===== src/rtl/multicycle_shifter_pkg.sv =====
// Shared shift-unit definitions: direction codes, FSM encoding and level walking helper.
package multicycle_shifter_pkg;

    localparam logic SHIFT_SLL = 1'b0;
    localparam logic SHIFT_SRA = 1'b1;

    typedef enum logic [1:0] {
        StIdle  = 2'b00,
        StShift = 2'b01,
        StDone  = 2'b10
    } state_e;

    // Level k shifts by 16 >> k; level 4 is the 1-bit level.
    localparam logic [2:0] LevelFirst = 3'd0;
    localparam logic [2:0] LevelLast  = 3'd4;
    localparam logic [2:0] LevelEnd   = 3'd5;

    // Lowest level >= from whose shamt bit (4 - level) is set, or LevelEnd if none remain.
    function automatic logic [2:0] next_set_level(input logic [4:0] shamt,
                                                  input logic [2:0] from);
        logic [2:0] lvl;
        lvl = LevelEnd;
        for (int k = 4; k >= 0; k--) begin
            if (k >= int'(from) && shamt[4 - k]) begin
                lvl = 3'(k);
            end
        end
        return lvl;
    endfunction

endpackage


===== src/rtl/multicycle_shifter_if.sv =====
// Request/response bundle between the CPU pipeline and the iterative shifter.
interface multicycle_shifter_if;

    logic        in_valid;
    logic        in_ready;
    logic [31:0] data_operandA;
    logic [4:0]  ctrl_shiftamt;
    logic        ctrl_arith;
    logic        out_valid;
    logic        out_ready;
    logic [31:0] data_result;
    logic        busy;

    modport master (
        output in_valid, data_operandA, ctrl_shiftamt, ctrl_arith, out_ready,
        input  in_ready, out_valid, data_result, busy
    );

    modport slave (
        input  in_valid, data_operandA, ctrl_shiftamt, ctrl_arith, out_ready,
        output in_ready, out_valid, data_result, busy
    );

endinterface


===== src/rtl/multicycle_shifter_shift_level.sv =====
// One level of the shifter: sll or sra by 2^(4-level), bypassed when not enabled.
module shift_level
    import multicycle_shifter_pkg::*;
(
    input  logic [31:0] data_in,
    input  logic [2:0]  level,
    input  logic        dir,
    input  logic        enable,
    output logic [31:0] data_out
);

    logic        sign;
    logic [31:0] sll_val;
    logic [31:0] sra_val;

    assign sign = data_in[31];

    always_comb begin
        sll_val = data_in;
        sra_val = data_in;
        case (level)
            3'd0: begin
                sll_val = {data_in[15:0], 16'h0};
                sra_val = {{16{sign}}, data_in[31:16]};
            end
            3'd1: begin
                sll_val = {data_in[23:0], 8'h0};
                sra_val = {{8{sign}}, data_in[31:8]};
            end
            3'd2: begin
                sll_val = {data_in[27:0], 4'h0};
                sra_val = {{4{sign}}, data_in[31:4]};
            end
            3'd3: begin
                sll_val = {data_in[29:0], 2'b0};
                sra_val = {{2{sign}}, data_in[31:2]};
            end
            3'd4: begin
                sll_val = {data_in[30:0], 1'b0};
                sra_val = {sign, data_in[31:1]};
            end
            default: ;
        endcase
    end

    assign data_out = !enable             ? data_in :
                      (dir == SHIFT_SRA)  ? sra_val : sll_val;

endmodule


===== src/rtl/multicycle_shifter.sv =====
// Iterative shifter: one barrel level per clock, result held until the consumer takes it.
module multicycle_shifter
    import multicycle_shifter_pkg::*;
#(
    parameter bit          SKIP_ZERO_STAGES = 1'b0,
    parameter int unsigned DATA_WIDTH       = 32
) (
    input logic                 clock,
    input logic                 reset,
    multicycle_shifter_if.slave sh
);

    state_e                  state_q, state_d;
    logic [DATA_WIDTH-1:0]   data_q, data_d;
    logic [4:0]              shamt_q, shamt_d;
    logic                    dir_q, dir_d;
    logic [2:0]              level_q, level_d;
    logic [2:0]              next_level;
    logic [4:0]              bit_by_level;
    logic                    level_en;
    logic [DATA_WIDTH-1:0]   shifted;

    // bit_by_level[k] is the shamt bit that controls level k.
    assign bit_by_level = {shamt_q[0], shamt_q[1], shamt_q[2], shamt_q[3], shamt_q[4]};
    assign level_en     = bit_by_level[level_q];
    assign next_level   = next_set_level(shamt_q, level_q + 3'd1);

    shift_level u_shift_level (
        .data_in  (data_q),
        .level    (level_q),
        .dir      (dir_q),
        .enable   (level_en),
        .data_out (shifted)
    );

    always_comb begin
        state_d = state_q;
        data_d  = data_q;
        shamt_d = shamt_q;
        dir_d   = dir_q;
        level_d = level_q;
        unique case (state_q)
            StIdle: begin
                if (sh.in_valid) begin
                    data_d  = sh.data_operandA;
                    shamt_d = sh.ctrl_shiftamt;
                    dir_d   = sh.ctrl_arith;
                    level_d = LevelFirst;
                    state_d = StShift;
                    if (SKIP_ZERO_STAGES) begin
                        if (sh.ctrl_shiftamt == 5'd0) begin
                            state_d = StDone;
                        end else begin
                            level_d = next_set_level(sh.ctrl_shiftamt, LevelFirst);
                        end
                    end
                end
            end
            StShift: begin
                data_d = shifted;
                if (SKIP_ZERO_STAGES) begin
                    if (next_level == LevelEnd) begin
                        state_d = StDone;
                    end else begin
                        level_d = next_level;
                    end
                end else if (level_q == LevelLast) begin
                    state_d = StDone;
                end else begin
                    level_d = level_q + 3'd1;
                end
            end
            StDone: begin
                if (sh.out_ready) begin
                    state_d = StIdle;
                end
            end
            default: state_d = StIdle;
        endcase
    end

    always_ff @(posedge clock or negedge reset) begin
        if (!reset) begin
            state_q <= StIdle;
            data_q  <= '0;
            shamt_q <= '0;
            dir_q   <= 1'b0;
            level_q <= '0;
        end else begin
            state_q <= state_d;
            data_q  <= data_d;
            shamt_q <= shamt_d;
            dir_q   <= dir_d;
            level_q <= level_d;
        end
    end

    assign sh.in_ready    = (state_q == StIdle);
    assign sh.out_valid   = (state_q == StDone);
    assign sh.busy        = (state_q == StShift) || (state_q == StDone);
    assign sh.data_result = data_q;

endmodule


===== src/flat_wrapper.sv =====
// flat-port wrapper written by rule: the top's interface ports become plain ports
module multicycle_shifter_flat import multicycle_shifter_pkg::*;
#(
    parameter bit          SKIP_ZERO_STAGES = 1'b0,
    parameter int unsigned DATA_WIDTH       = 32
)
  (clock, reset, sh_in_valid, sh_data_operandA, sh_ctrl_shiftamt, sh_ctrl_arith, sh_out_ready, sh_in_ready, sh_out_valid, sh_data_result, sh_busy);
  multicycle_shifter_if sh_i ();
  input logic clock;
  input logic reset;
  input wire logic [$bits(sh_i.in_valid)-1:0] sh_in_valid;
  input wire logic [$bits(sh_i.data_operandA)-1:0] sh_data_operandA;
  input wire logic [$bits(sh_i.ctrl_shiftamt)-1:0] sh_ctrl_shiftamt;
  input wire logic [$bits(sh_i.ctrl_arith)-1:0] sh_ctrl_arith;
  input wire logic [$bits(sh_i.out_ready)-1:0] sh_out_ready;
  output wire logic [$bits(sh_i.in_ready)-1:0] sh_in_ready;
  output wire logic [$bits(sh_i.out_valid)-1:0] sh_out_valid;
  output wire logic [$bits(sh_i.data_result)-1:0] sh_data_result;
  output wire logic [$bits(sh_i.busy)-1:0] sh_busy;
  assign sh_i.in_valid = sh_in_valid;
  assign sh_i.data_operandA = sh_data_operandA;
  assign sh_i.ctrl_shiftamt = sh_ctrl_shiftamt;
  assign sh_i.ctrl_arith = sh_ctrl_arith;
  assign sh_i.out_ready = sh_out_ready;
  assign sh_in_ready = sh_i.in_ready;
  assign sh_out_valid = sh_i.out_valid;
  assign sh_data_result = sh_i.data_result;
  assign sh_busy = sh_i.busy;
  multicycle_shifter #(.SKIP_ZERO_STAGES(SKIP_ZERO_STAGES), .DATA_WIDTH(DATA_WIDTH)) u_core (.clock(clock), .reset(reset), .sh(sh_i));
endmodule

===== config.mk =====
export PLATFORM = asap7
export DESIGN_NAME = multicycle_shifter_flat
export DESIGN_NICKNAME = d
export VERILOG_FILES = /design/src/rtl/multicycle_shifter_pkg.sv /design/src/rtl/multicycle_shifter_if.sv /design/src/rtl/multicycle_shifter_shift_level.sv /design/src/rtl/multicycle_shifter.sv /design/src/flat_wrapper.sv
export SDC_FILE = /design/constraint.sdc
export NUM_CORES = 1
export LEC_CHECK = 0
export BUFFER_PORTS_ARGS = -buffer_cell BUFx2_ASAP7_75t_R
export CELL_PAD_IN_SITES_DETAIL_PLACEMENT = 0
export CELL_PAD_IN_SITES_GLOBAL_PLACEMENT = 1
export CORE_ASPECT_RATIO = 0.6
export CORE_MARGIN = 1.2
export CORE_UTILIZATION = 42
export CORNER = TC
export DETAILED_ROUTE_END_ITERATION = 10
export PLACE_DENSITY = 0.8
export RECOVER_POWER = 25
export SYNTH_ARGS = -nofsm -noshare
export SYNTH_HDL_FRONTEND = slang
export SYNTH_SLANG_ARGS = --single-unit

===== constraint.sdc =====
# times in ps, capacitances in fF
create_clock -name clock -period 270 [get_ports clock]
set_input_delay 81 -clock clock [delete_from_list [all_inputs] [get_ports clock]]
set_output_delay 81 -clock clock [all_outputs]
set_load 2 [all_outputs]

# After elaboration in Yosys (flattened, before gate mapping)
# Cells that the tools add are included.
# classes
muxes	15
div_mod_pow	0
reduce_logical	9
addsub	1
n_mul	0
n_lt_le_gt_ge	1
shifts	0
n_eq_ne	13
n_bitwise	0
# ops
op	count
32-bit case mux with 5 select lines	1
31-bit case mux with 5 select lines	1
32-bit two-way mux	3
32-bit case mux with 2 select lines	1
2-bit inequality test (second input constant)	5
3-bit by 2-bit equality test with 1-bit output (second input constant)	2
2-bit two-way mux	3
3-bit two-way mux	2
6-bit by 5-bit inequality test with 1-bit output (second input constant)	1
2-bit case mux with 3 select lines	1
3-bit case mux with 2 select lines	1
3-bit AND reduction	2
5-bit AND reduction	1
3-bit by 4-bit < comparator with 1-bit output (second input constant)	1
4-bit AND reduction	1
3-bit by 1-bit adder with 3-bit output (second input constant)	1
1-bit binary-select mux with 3-bit select	1
3-bit by 1-bit equality test with 1-bit output (second input constant)	1
3-bit equality test (second input constant)	1
3-bit zero test	1
2-bit by 1-bit equality test with 1-bit output (second input constant)	1
2-bit equality test (second input constant)	1
2-bit zero test	1
2-bit by 1-bit inequality test with 1-bit output (second input constant)	1
other kinds (4)	4
# totals
mem_bits_rw	0
output_inout_bits	35
input_bits	42
rom_bits	0
ff_bits	43
latchBits	0
mem_count	0

# Longest topological paths before layout
# Gate-level depths: netlist of the first run.
# logic_depth
ltp_word	5
mapped_depth	9
mapped_depth_nobuf	6

# Cells and area by module
# Synthesis of the first run repeated with hierarchy kept, for this count alone.
# hier_totals
hier_cells	637
area_unflattened_um2	74.577
# modules_own_cells
mod	area_each_um2	cells_per_inst	n_inst
shift_level	39.118	369	1
multicycle_shifter	35.459	268	1

# Worst setup path before layout of the first run
# Ideal clock, no wire load.
# synth_timing
path_type	flip-flop to output port
start	register u_core.state_q[0]
end	output port sh_busy
t_arrival_ps	226.0
setup_slack_ps	-37.0
stages_incl_launch_ff	6
t_required_ps	189.0
path_buffers	2
cell_sequence	DFFASRHQNx1 INVx1 NAND2x1 BUFx2 BUFx2 NAND2x1
# synth_via
elab_chain_len	2
word_cells_on_any_way	3
classes_between	2 x eq/ne; 1 x reduce/logical
# synth_rtl
element	line_no	rtl
from (decl)	multicycle_shifter.sv:13	state_e state_q, state_d;
from (signal assigned)	multicycle_shifter.sv:84	state_q <= StIdle;
from (signal assigned)	multicycle_shifter.sv:90	state_q <= state_d;
2-bit by 1-bit equality test with 1-bit output / 2-bit equality test (equally long branches)	multicycle_shifter.sv:100	assign sh.busy = (state_q == StShift) || (state_q == StDone);
1-bit logical OR (*)	multicycle_shifter.sv:100	
to (decl)	flat_wrapper.sv:19	output wire logic [$bits(sh_i.busy)-1:0] sh_busy;
# Every way passes the cells marked *; elsewhere a longest branch is shown, timed or not.

# Worst setup path in the final report of the first run
# layout_timing
start	register u_core.level_q[1]
end	register u_core.data_q[7] (netlist: u_core.sh.data_result[7])
# layout_via
elab_chain_len	5
word_cells_on_any_way	15
classes_between	6 x eq/ne; 7 x mux; 2 x reduce/logical
# layout_rtl
element	line_no	rtl
from (decl)	multicycle_shifter.sv:17	logic [2:0] level_q, level_d;
from (signal assigned)	multicycle_shifter.sv:94	level_q <= level_d;
3-bit equality test (tied with other cells)	multicycle_shifter_shift_level.sv:21	case (level)
32-bit case mux with 5 select lines / 31-bit case mux with 5 select lines (equally long branches)	multicycle_shifter_shift_level.sv:21	
32-bit two-way mux	multicycle_shifter_shift_level.sv:47	(dir == SHIFT_SRA) ? sra_val : sll_val;
32-bit two-way mux	multicycle_shifter_shift_level.sv:46	assign data_out = !enable ? data_in :
32-bit case mux with 2 select lines	multicycle_shifter.sv:42	unique case (state_q)
to (signal assigned)	multicycle_shifter.sv:91	data_q <= data_d;
to (decl)	multicycle_shifter.sv:14	logic [DATA_WIDTH-1:0] data_q, data_d;
# Parallel ways exist; a longest one is shown, timed or not. The select of a mux whose other input is x is not followed.
# A chain may end at the register's enable or synchronous reset.

==> summary.txt, run 1 <==
Synth
  • Post-synthesis sequential area ratio: 0.227
  • Post-Syn Area: 71.7 um^2
  • Synth warn: 1
  • Async S/R FF share, synth: 1.00
  • Post-synthesis register bit count: 43
  • Unique masters post-synth: 38
  • Syn Inst Count: 585
  • Avg Synthesized Cell Area: 0.123 um^2
  • Top FF cell, synth: DFFASRHQNx1

Timing
  • Pins Over Slew Limit: 0
  • Crit share post-route: 1.16
  • Relative slew slack: 0.670
  • Minimum clock period: 312 ps
  • RSZ-0062 raised after global routing: yes
  • Final setup skew: between 4 and 5 ps
  • Fmax: 3.21 GHz
  • Setup-failing EPs final: 36
  • Final hold slack: ~23 ps
  • Slew of the pin with the lowest slew margin: approximately 110 ps
  • Final WS setup: -41.9 ps
  • Fin. Hold Viols: 0

Floorplanning
  • Chip Width: 19.3 um
  • Core Box Area: approximately 160 um^2
  • Starting density of the core: 0.440
  • Die ar.: 241 um^2
  • I/O Pins: 77
  • Cell row count: 36
  • Die H: 12.5 um

Cells and area
  • Antenna diodes: 0
  • Share of layout cells above drive strength 1: 0.525
  • Reg area: 16.3 um^2
  • Final Core Density: 0.596
  • Area Overhead vs Synth: 35.6%
  • Multi-input logic area: 48.8 um^2
  • Design area: 97.3 um^2
  • Layout Cells excl Fill: 895
  • Layout fillers: approximately 900
  • Fin nets: 864

Clock network
  • Bufs on Longest Clock Path: 2
  • Skew-Pair Late Insertion Delay: roughly 60 ps
  • Root buffer cell: BUFx4
  • Reg clk slew, reported paths: between 30 and 40 ps
  • CTS Buf Count: 5
  • CTS tree: done
  • H-Tree Depth: 2
  • Clk sinks: 43

Drt
  • Detail Route Antenna Nets: 0
  • DR pass1 iterations: 5
  • DRC: 0
  • DRT iter0 DRCs: approximately 370
  • Avg WL per Cell: between 3 and 4 um
  • Vias: 7955
  • DR WL M3: 1180 um
  • Routed M2 length: 872 um
  • Drt total wl: 2830 um
  • Detail Route M4 WL: 703 um
  • Avg Vias per Cell: roughly 8.9

GRT
  • Largest net degree at the start of global routing: 31
  • GR Util M3: 0.245
  • GR Layer Usage M4: 0.0881
  • Via count of the first global-routing pass: 6798
  • First-pass GRT wire length: 4050 um
  • All-layer global routing usage: 0.138
  • Most crowded layer after global routing: M2
  • Routing usage on M2: 0.331
  • Total gr overflow: 0

Placement
  • Placed standard-cell area: between 80 and 90 um^2
  • Port Buffers: 76
  • Placer's final routability congestion estimate: between 0.6 and 0.7
  • Dpl cells: 835
  • HPWL Detailed: 2070 um

Worst setup path
  • Critical path peak fanout: 13
  • WS Path Type: flop to flop
  • Crit start category: flop
  • Critical path required time: 328 ps
  • Endpoint class of the critical path: flop
  • WP data arrival: 369 ps

Power
  • IR drop worst, VDD: 0.0102 V
  • Leak: 81.6 nW
  • PwrDens: 37400 nW/um^2

Flow run
  • Max_cap viols: 0

Outcome
  • Violations in the final reports: negative setup slack
  • Status: finished, violations left

Min path
  • Tightest Hold Check Type: input port to flop
==> per-stage QoR <==
step	total power [W]	setup slack [ps]	setup TNS, ps
2_1_floorplan	0.00244	-17.9	-410
3_3_place_gp	0.00313	-34.7	-885
3_5_place_dp	0.00314	-38.2	-1005
4_1_cts	0.00346	-39.1	-1080
5_1_grt	0.00370	-45.3	-1297
6_report	0.00363	-41.9	-1120
==> Yosys cell counts, types with 23 or more instances <==
cell type    instances  area share
NAND2x1             28       0.034
AO21x1              73       0.089
AO221x1             31       0.063
AND2x2              31       0.038
NOR2x1              26       0.032
INVx1               41       0.025
OAI22x1             32       0.065
DFFASRHQNx1         43        0.23
AO32x1              23       0.037
OA21x2              25       0.036
BUFx2               57       0.058
OA211x2             25       0.041
==> repair_timing <==
action                     CTS  global route
setup buffers               38            19
resized for setup           54            37
pin swaps                    4             5
gates cloned                 0             1
setup endpoints to repair   62            57
hold endpoints to repair     0             0
hold buffers                 0             0
==> cell type report <==
| cell class | instances | share of cell area |
|---|---|---|
| multi-input cells | 426 | 0.501 |
| repair buffers | 259 | 0.255 |
| flip-flops and latches | 43 | 0.168 |
| inverters | 44 | 0.0261 |
| well taps | 72 | 0.0216 |
| tie cells | 43 | 0.0193 |
| clock buffers | 6 | 0.00734 |
| clock inverters | 2 | 0.00180 |
==> routing by layer <==
layer,part of all wire,up-vias
M1,-,2645
M4,0.25,136
M6,0.00071,0
M2,0.31,4093
M5,0.027,8
M3,0.42,1073
M7,0,-
==> kinds of logic after synthesis <==
family / count (synthesis) / share of synthesized area
buffers and inverters: 116 / 0.106
DFF: 43 / 0.227
and+or+nand+nor: 137 / 0.171
AOI/OAI and AO/OA: 286 / 0.491
other: 1 / 0.000610
xor gates and xnor gates: 2 / 0.00447
==> power by group <==
part,switching [W],total [W],internal (W),leakage [nW]
Clock,0.0000740,0.000127,0.0000532,1.11
Combinational,0.00154,0.00309,0.00155,72.9
Sequential,0.0000760,0.000413,0.000337,7.57
==> layout by cell type, fill, tap and decap left out, types with 2 or more instances in the layout <==
cell         count
AOI22x1         10
AND3x1          12
OR2x2            9
AO21x1          72
AO221x1         31
OR4x1            3
AO222x2          6
AO22x1          17
AND2x2          25
BUFx4f           4
INVx1           11
BUFx12f          3
NAND2x2          7
AOI21x1          6
INVx2           27
BUFx3          149
INVx3            5
OA31x2           6
AOI211x1         3
NOR2x1          23
OA22x2          10
OA21x2          25
NAND2x1         24
AOI221x1         3
OAI21x1         11
BUFx6f          41
BUFx4            5
OA222x2          2
AO32x1          23
DFFASRHQNx1     43
OAI22x1         32
INVx5            2
OA211x2         25
AND2x4           7
BUFx2           62
OR3x1           22
XNOR2x2          2
TIEHIx1         43
NOR2x2           3
==> critical path, cell delays in order, from the launching register on <==
cell         delay [ps]
DFFASRHQNx1          70
BUFx6f               30
INVx5                13
AO211x2              24
OA211x2              41
OA21x2               37
BUFx6f               29
AO221x1              33
OA22x2               26
==> registers in the layout (all words and copies together) (netlist names) <==
register	count
u_core.sh.data_result	32
u_core.shamt_q	5
u_core.level_q	3
u_core.state_q	2
u_core.dir_q	1
==> worst paths after layout <==
path / from / endpoint / slack (ps) / depth (start not counted)
min reg2reg: u_core.level_q[0] / u_core.level_q[0] / 75 / 2
max: u_core.level_q[1] / u_core.sh.data_result[7] / -42 / 8
max reg2reg: u_core.level_q[1] / u_core.sh.data_result[7] / -42 / 8
min in group asynchronous: reset / u_core.sh.data_result[5] / 28 / 1
min: sh_out_ready / u_core.state_q[1] / 23 / 2
max in group asynchronous: reset / u_core.sh.data_result[12] / 167 / 2
(Power assumes the default switching activity.)
==> run 2, diff against run 1 <==
- BUFFER_PORTS_ARGS: -buffer_cell BUFx2_ASAP7_75t_R -> not set
- CORE_UTILIZATION: 42 -> 46
- DONT_BUFFER_PORTS: not set -> 1
- REMOVE_ABC_BUFFERS: not set -> 1
==> run 2 against run 1 <==
- the run still ends with negative setup slack unresolved
- hold slack worse by 17 ps
- final area decreased by 5.7%
- register-to-register slack is essentially flat
- worst setup slack worse by 0.88 ps
- final cell count is 7.3% lower
- routed wire length fell by 2.9%
- fmax shrank 0.28%
- global-route usage up 0.43 points
- flip-flop and latch count is the same
- critical path type unchanged
- critical endpoint is now u_core.sh.data_result[19]
- highest routed layer is now M7
==> summary.txt, run 2 (synthesis results as in run 1) <==
Outcome
  • Status: finished, violations left (unchanged)
  • Violations in the final reports: negative setup slack (unchanged)

GRT
  • Via count of the first global-routing pass: 6655 (was 6798)
  • All-layer global routing usage: 0.143 (was 0.138)
  • First-pass GRT wire length: 3990 um (was 4050 um)
  • Largest net degree at the start of global routing: 44 (was 31)
  • Total gr overflow: 0 (unchanged)

Drt
  • DRC: 0 (unchanged)
  • Routed M2 length: 876 um (was 872 um)
  • Avg WL per Cell: 3.32 um (was 3.17 um)
  • Avg Vias per Cell: 9.28 (was 8.89)
  • Detail Route M4 WL: 634 um (was 703 um)
  • DR WL M3: 1130 um (was 1180 um)
  • DRT iter0 DRCs: 292 (was 374)
  • Detail Route Antenna Nets: 0 (unchanged)
  • Drt total wl: 2750 um (was 2830 um)
  • Vias: 7706 (was 7955)
  • DR pass1 iterations: 4 (was 5)

Clock network
  • Clk sinks: 43 (unchanged)
  • CTS tree: done (unchanged)
  • H-Tree Depth: 2 (unchanged)
  • Bufs on Longest Clock Path: 2 (unchanged)
  • CTS Buf Count: 5 (unchanged)
  • Skew-Pair Late Insertion Delay: 60 ps (about the same)
  • Root buffer cell: BUFx4 (unchanged)
  • Reg clk slew, reported paths: 29 ps (was 30 ps)

Timing
  • Fmax: 3.20 GHz (was 3.21 GHz)
  • Relative slew slack: 0.324 (was 0.670)
  • Final WS setup: -42.8 ps (was -41.9 ps)
  • RSZ-0062 raised after global routing: yes (unchanged)
  • Minimum clock period: 313 ps (was 312 ps)
  • Pins Over Slew Limit: 0 (unchanged)
  • Setup-failing EPs final: 35 (was 36)
  • Slew of the pin with the lowest slew margin: 216 ps (was 106 ps)
  • Crit share post-route: 1.16 (about the same)
  • Final setup skew: 4.56 ps (was 4.37 ps)
  • Fin. Hold Viols: 0 (unchanged)

Cells and area
  • Area Overhead vs Synth: 27.9% (was 35.6%)
  • Commonest non-fill, non-tap cell in the layout: BUFx3 (unchanged)
  • Layout Cells excl Fill: 830 (was 895)
  • Share of layout cells above drive strength 1: 0.462 (was 0.525)
  • Max reg flops: 32 (unchanged)
  • Final Core Density: 0.605 (was 0.596)
  • Most frequent cells in the layout: BUFx3, AO21x1, DFFASRHQNx1, TIEHIx1, BUFx6f (was BUFx3, AO21x1, BUFx2, DFFASRHQNx1, TIEHIx1)
  • Fin nets: 801 (was 864)
  • Antenna diodes: 0 (unchanged)
  • Design area: 91.8 um^2 (was 97.3 um^2)

Worst setup path
  • R2R depth: 8 (unchanged)
  • Endpoint class of the critical path: flop (unchanged)
  • Crit start category: flop (unchanged)
  • Critical path required time: 314 ps (was 328 ps)
  • Worst setup path startpoint: u_core.level_q[1] (unchanged)
  • WP data arrival: 356 ps (was 369 ps)
  • Reg2reg end: u_core.sh.data_result[19] (was u_core.sh.data_result[7])
  • FF-to-FF Start: u_core.level_q[1] (unchanged)
  • WS Path Type: flop to flop (unchanged)
  • Critical path peak fanout: 17 (was 13)
  • Reg2reg setup slack: -43 ps (was -42 ps)

Floorplanning
  • Die ar.: 224 um^2 (was 241 um^2)
  • I/O Pins: 77 (unchanged)
  • Chip Width: 18.5 um (was 19.3 um)
  • Core Box Area: 152 um^2 (was 163 um^2)
  • Starting density of the core: 0.473 (was 0.440)
  • Die H: 12.1 um (was 12.5 um)
  • Cell row count: 35 (was 36)

Placement
  • Dpl cells: 784 (was 835)
  • Port Buffers: 0 (was 76)
  • Placer's final routability congestion estimate: 0.664 (was 0.663)
  • HPWL Detailed: 2000 um (was 2070 um)
  • Placed standard-cell area: 85.6 um^2 (was 89.2 um^2)

Power
  • Power share of the sequential group: 0.115 (was 0.114)
  • Clock network fraction of total power: 0.038 (was 0.035)
  • Internal Pwr Total: 0.00188 W (was 0.00194 W)
  • IR drop worst, VDD: 0.0149 V (was 0.0102 V)
  • Logic pwr share: 0.847 (was 0.851)
  • Overall Power: 0.00353 W (was 0.00363 W)
  • PwrDens: 38500 nW/um^2 (was 37400 nW/um^2)
  • Leak: 75.9 nW (was 81.6 nW)
  • Switching Power: 0.00165 W (was 0.00169 W)
  • Sw Share: 0.468 (was 0.466)

Flow run
  • Max_cap viols: 0 (unchanged)

Min path
  • Tightest Hold Check Type: input port to flop (unchanged)
  • Hold depth: 1 (was 2)
  • WHS Endpoint: u_core.state_q[1] (unchanged)
  • Worst hold start: sh_out_ready (unchanged)
==> run 2: cell types whose count changed in the layout (fill, tap and decap cells not counted), moves of 2 or more <==
cell	delta
NOR2x1	+2
INVx3	-3
INVx2	-12
BUFx2	-61
BUFx6f	-6
NOR2x2	-2
BUFx3	+5
INVx1	+13
INVx4	+3
BUFx4f	-2
INVx5	-2
==> run 2: how the worst max path moves through the flow <==
| stage | slack, ps | cells after the start | end |
|---|---|---|---|
| floorplan | -509 | 6 | u_core.sh.data_result[29] |
| global placement | -39 | 7 | u_core.sh.data_result[16] |
| detailed placement | -42 | 9 | u_core.sh.data_result[6] |
| CTS | -38 | 4 | sh_busy |
| global route | -49 | 8 | u_core.sh.data_result[19] |
| finish | -43 | 8 | u_core.sh.data_result[19] |
==> run 2: metal layers <==
| metal | track usage | vias up | share of wire |
|---|---|---|---|
| M7 | 0.00128 | - | 0.00073 |
| M6 | 0.000551 | 2 | 0.0025 |
| M5 | 0.0288 | 7 | 0.036 |
| M4 | 0.0933 | 136 | 0.23 |
| M3 | 0.242 | 1008 | 0.41 |
| M2 | 0.341 | 4034 | 0.32 |
| M1 | - | 2519 | - |
==> run 2: timing repair <==
item	CTS	global route
cloned	1	1
gates resized for setup	33	21
hold buffers	1	0
pin swaps	2	2
endpoints found under the setup margin	50	52
setup buffers	28	9
endpoints found under the hold margin	43	0
==> run 2: metrics by stage <==
| step | hold slack (ps) | setup slack (ps) | TNS [ps] |
|---|---|---|---|
| finish | 6.62 | -42.8 | -1152 |
| floorplan | 59.8 | -509 | -16796 |
| global placement | 61.0 | -39.1 | -911 |
| global route | 4.97 | -48.9 | -1384 |
| detailed placement | 60.9 | -42.3 | -1037 |
| CTS | 7.99 | -37.6 | -1006 |
==> run 2: power groups by stage <==
stage               combinational, W  clock, W  sequential, W
floorplan                    0.00165         0       0.000586
global placement             0.00269         0       0.000423
detailed placement           0.00270         0       0.000424
CTS                          0.00286  0.000133       0.000406
global route                 0.00305  0.000138       0.000413
finish                       0.00299  0.000134       0.000408
==> run 2: critical path, cell delays in order, from the launching register on <==
cell	delay [ps]
DFFASRHQNx1	70
BUFx6f	32
BUFx6f	27
OR2x2	31
OA211x2	38
NOR2x1	13
AO221x1	28
OA211x2	28
OA31x2	26
==> run 2: final cells by class <==
type                            instances  area (um^2)
Clock buffer                            7        0.889
Clock inverter                          1       0.0729
Fill cell                             779         59.8
Inverter                               44         2.35
Multi-Input combinational cell        426         48.5
Sequential cell                        43         16.3
Tap cell                               70         2.04
Tie cell                               43         1.88
Timing Repair Buffer                  196         19.7
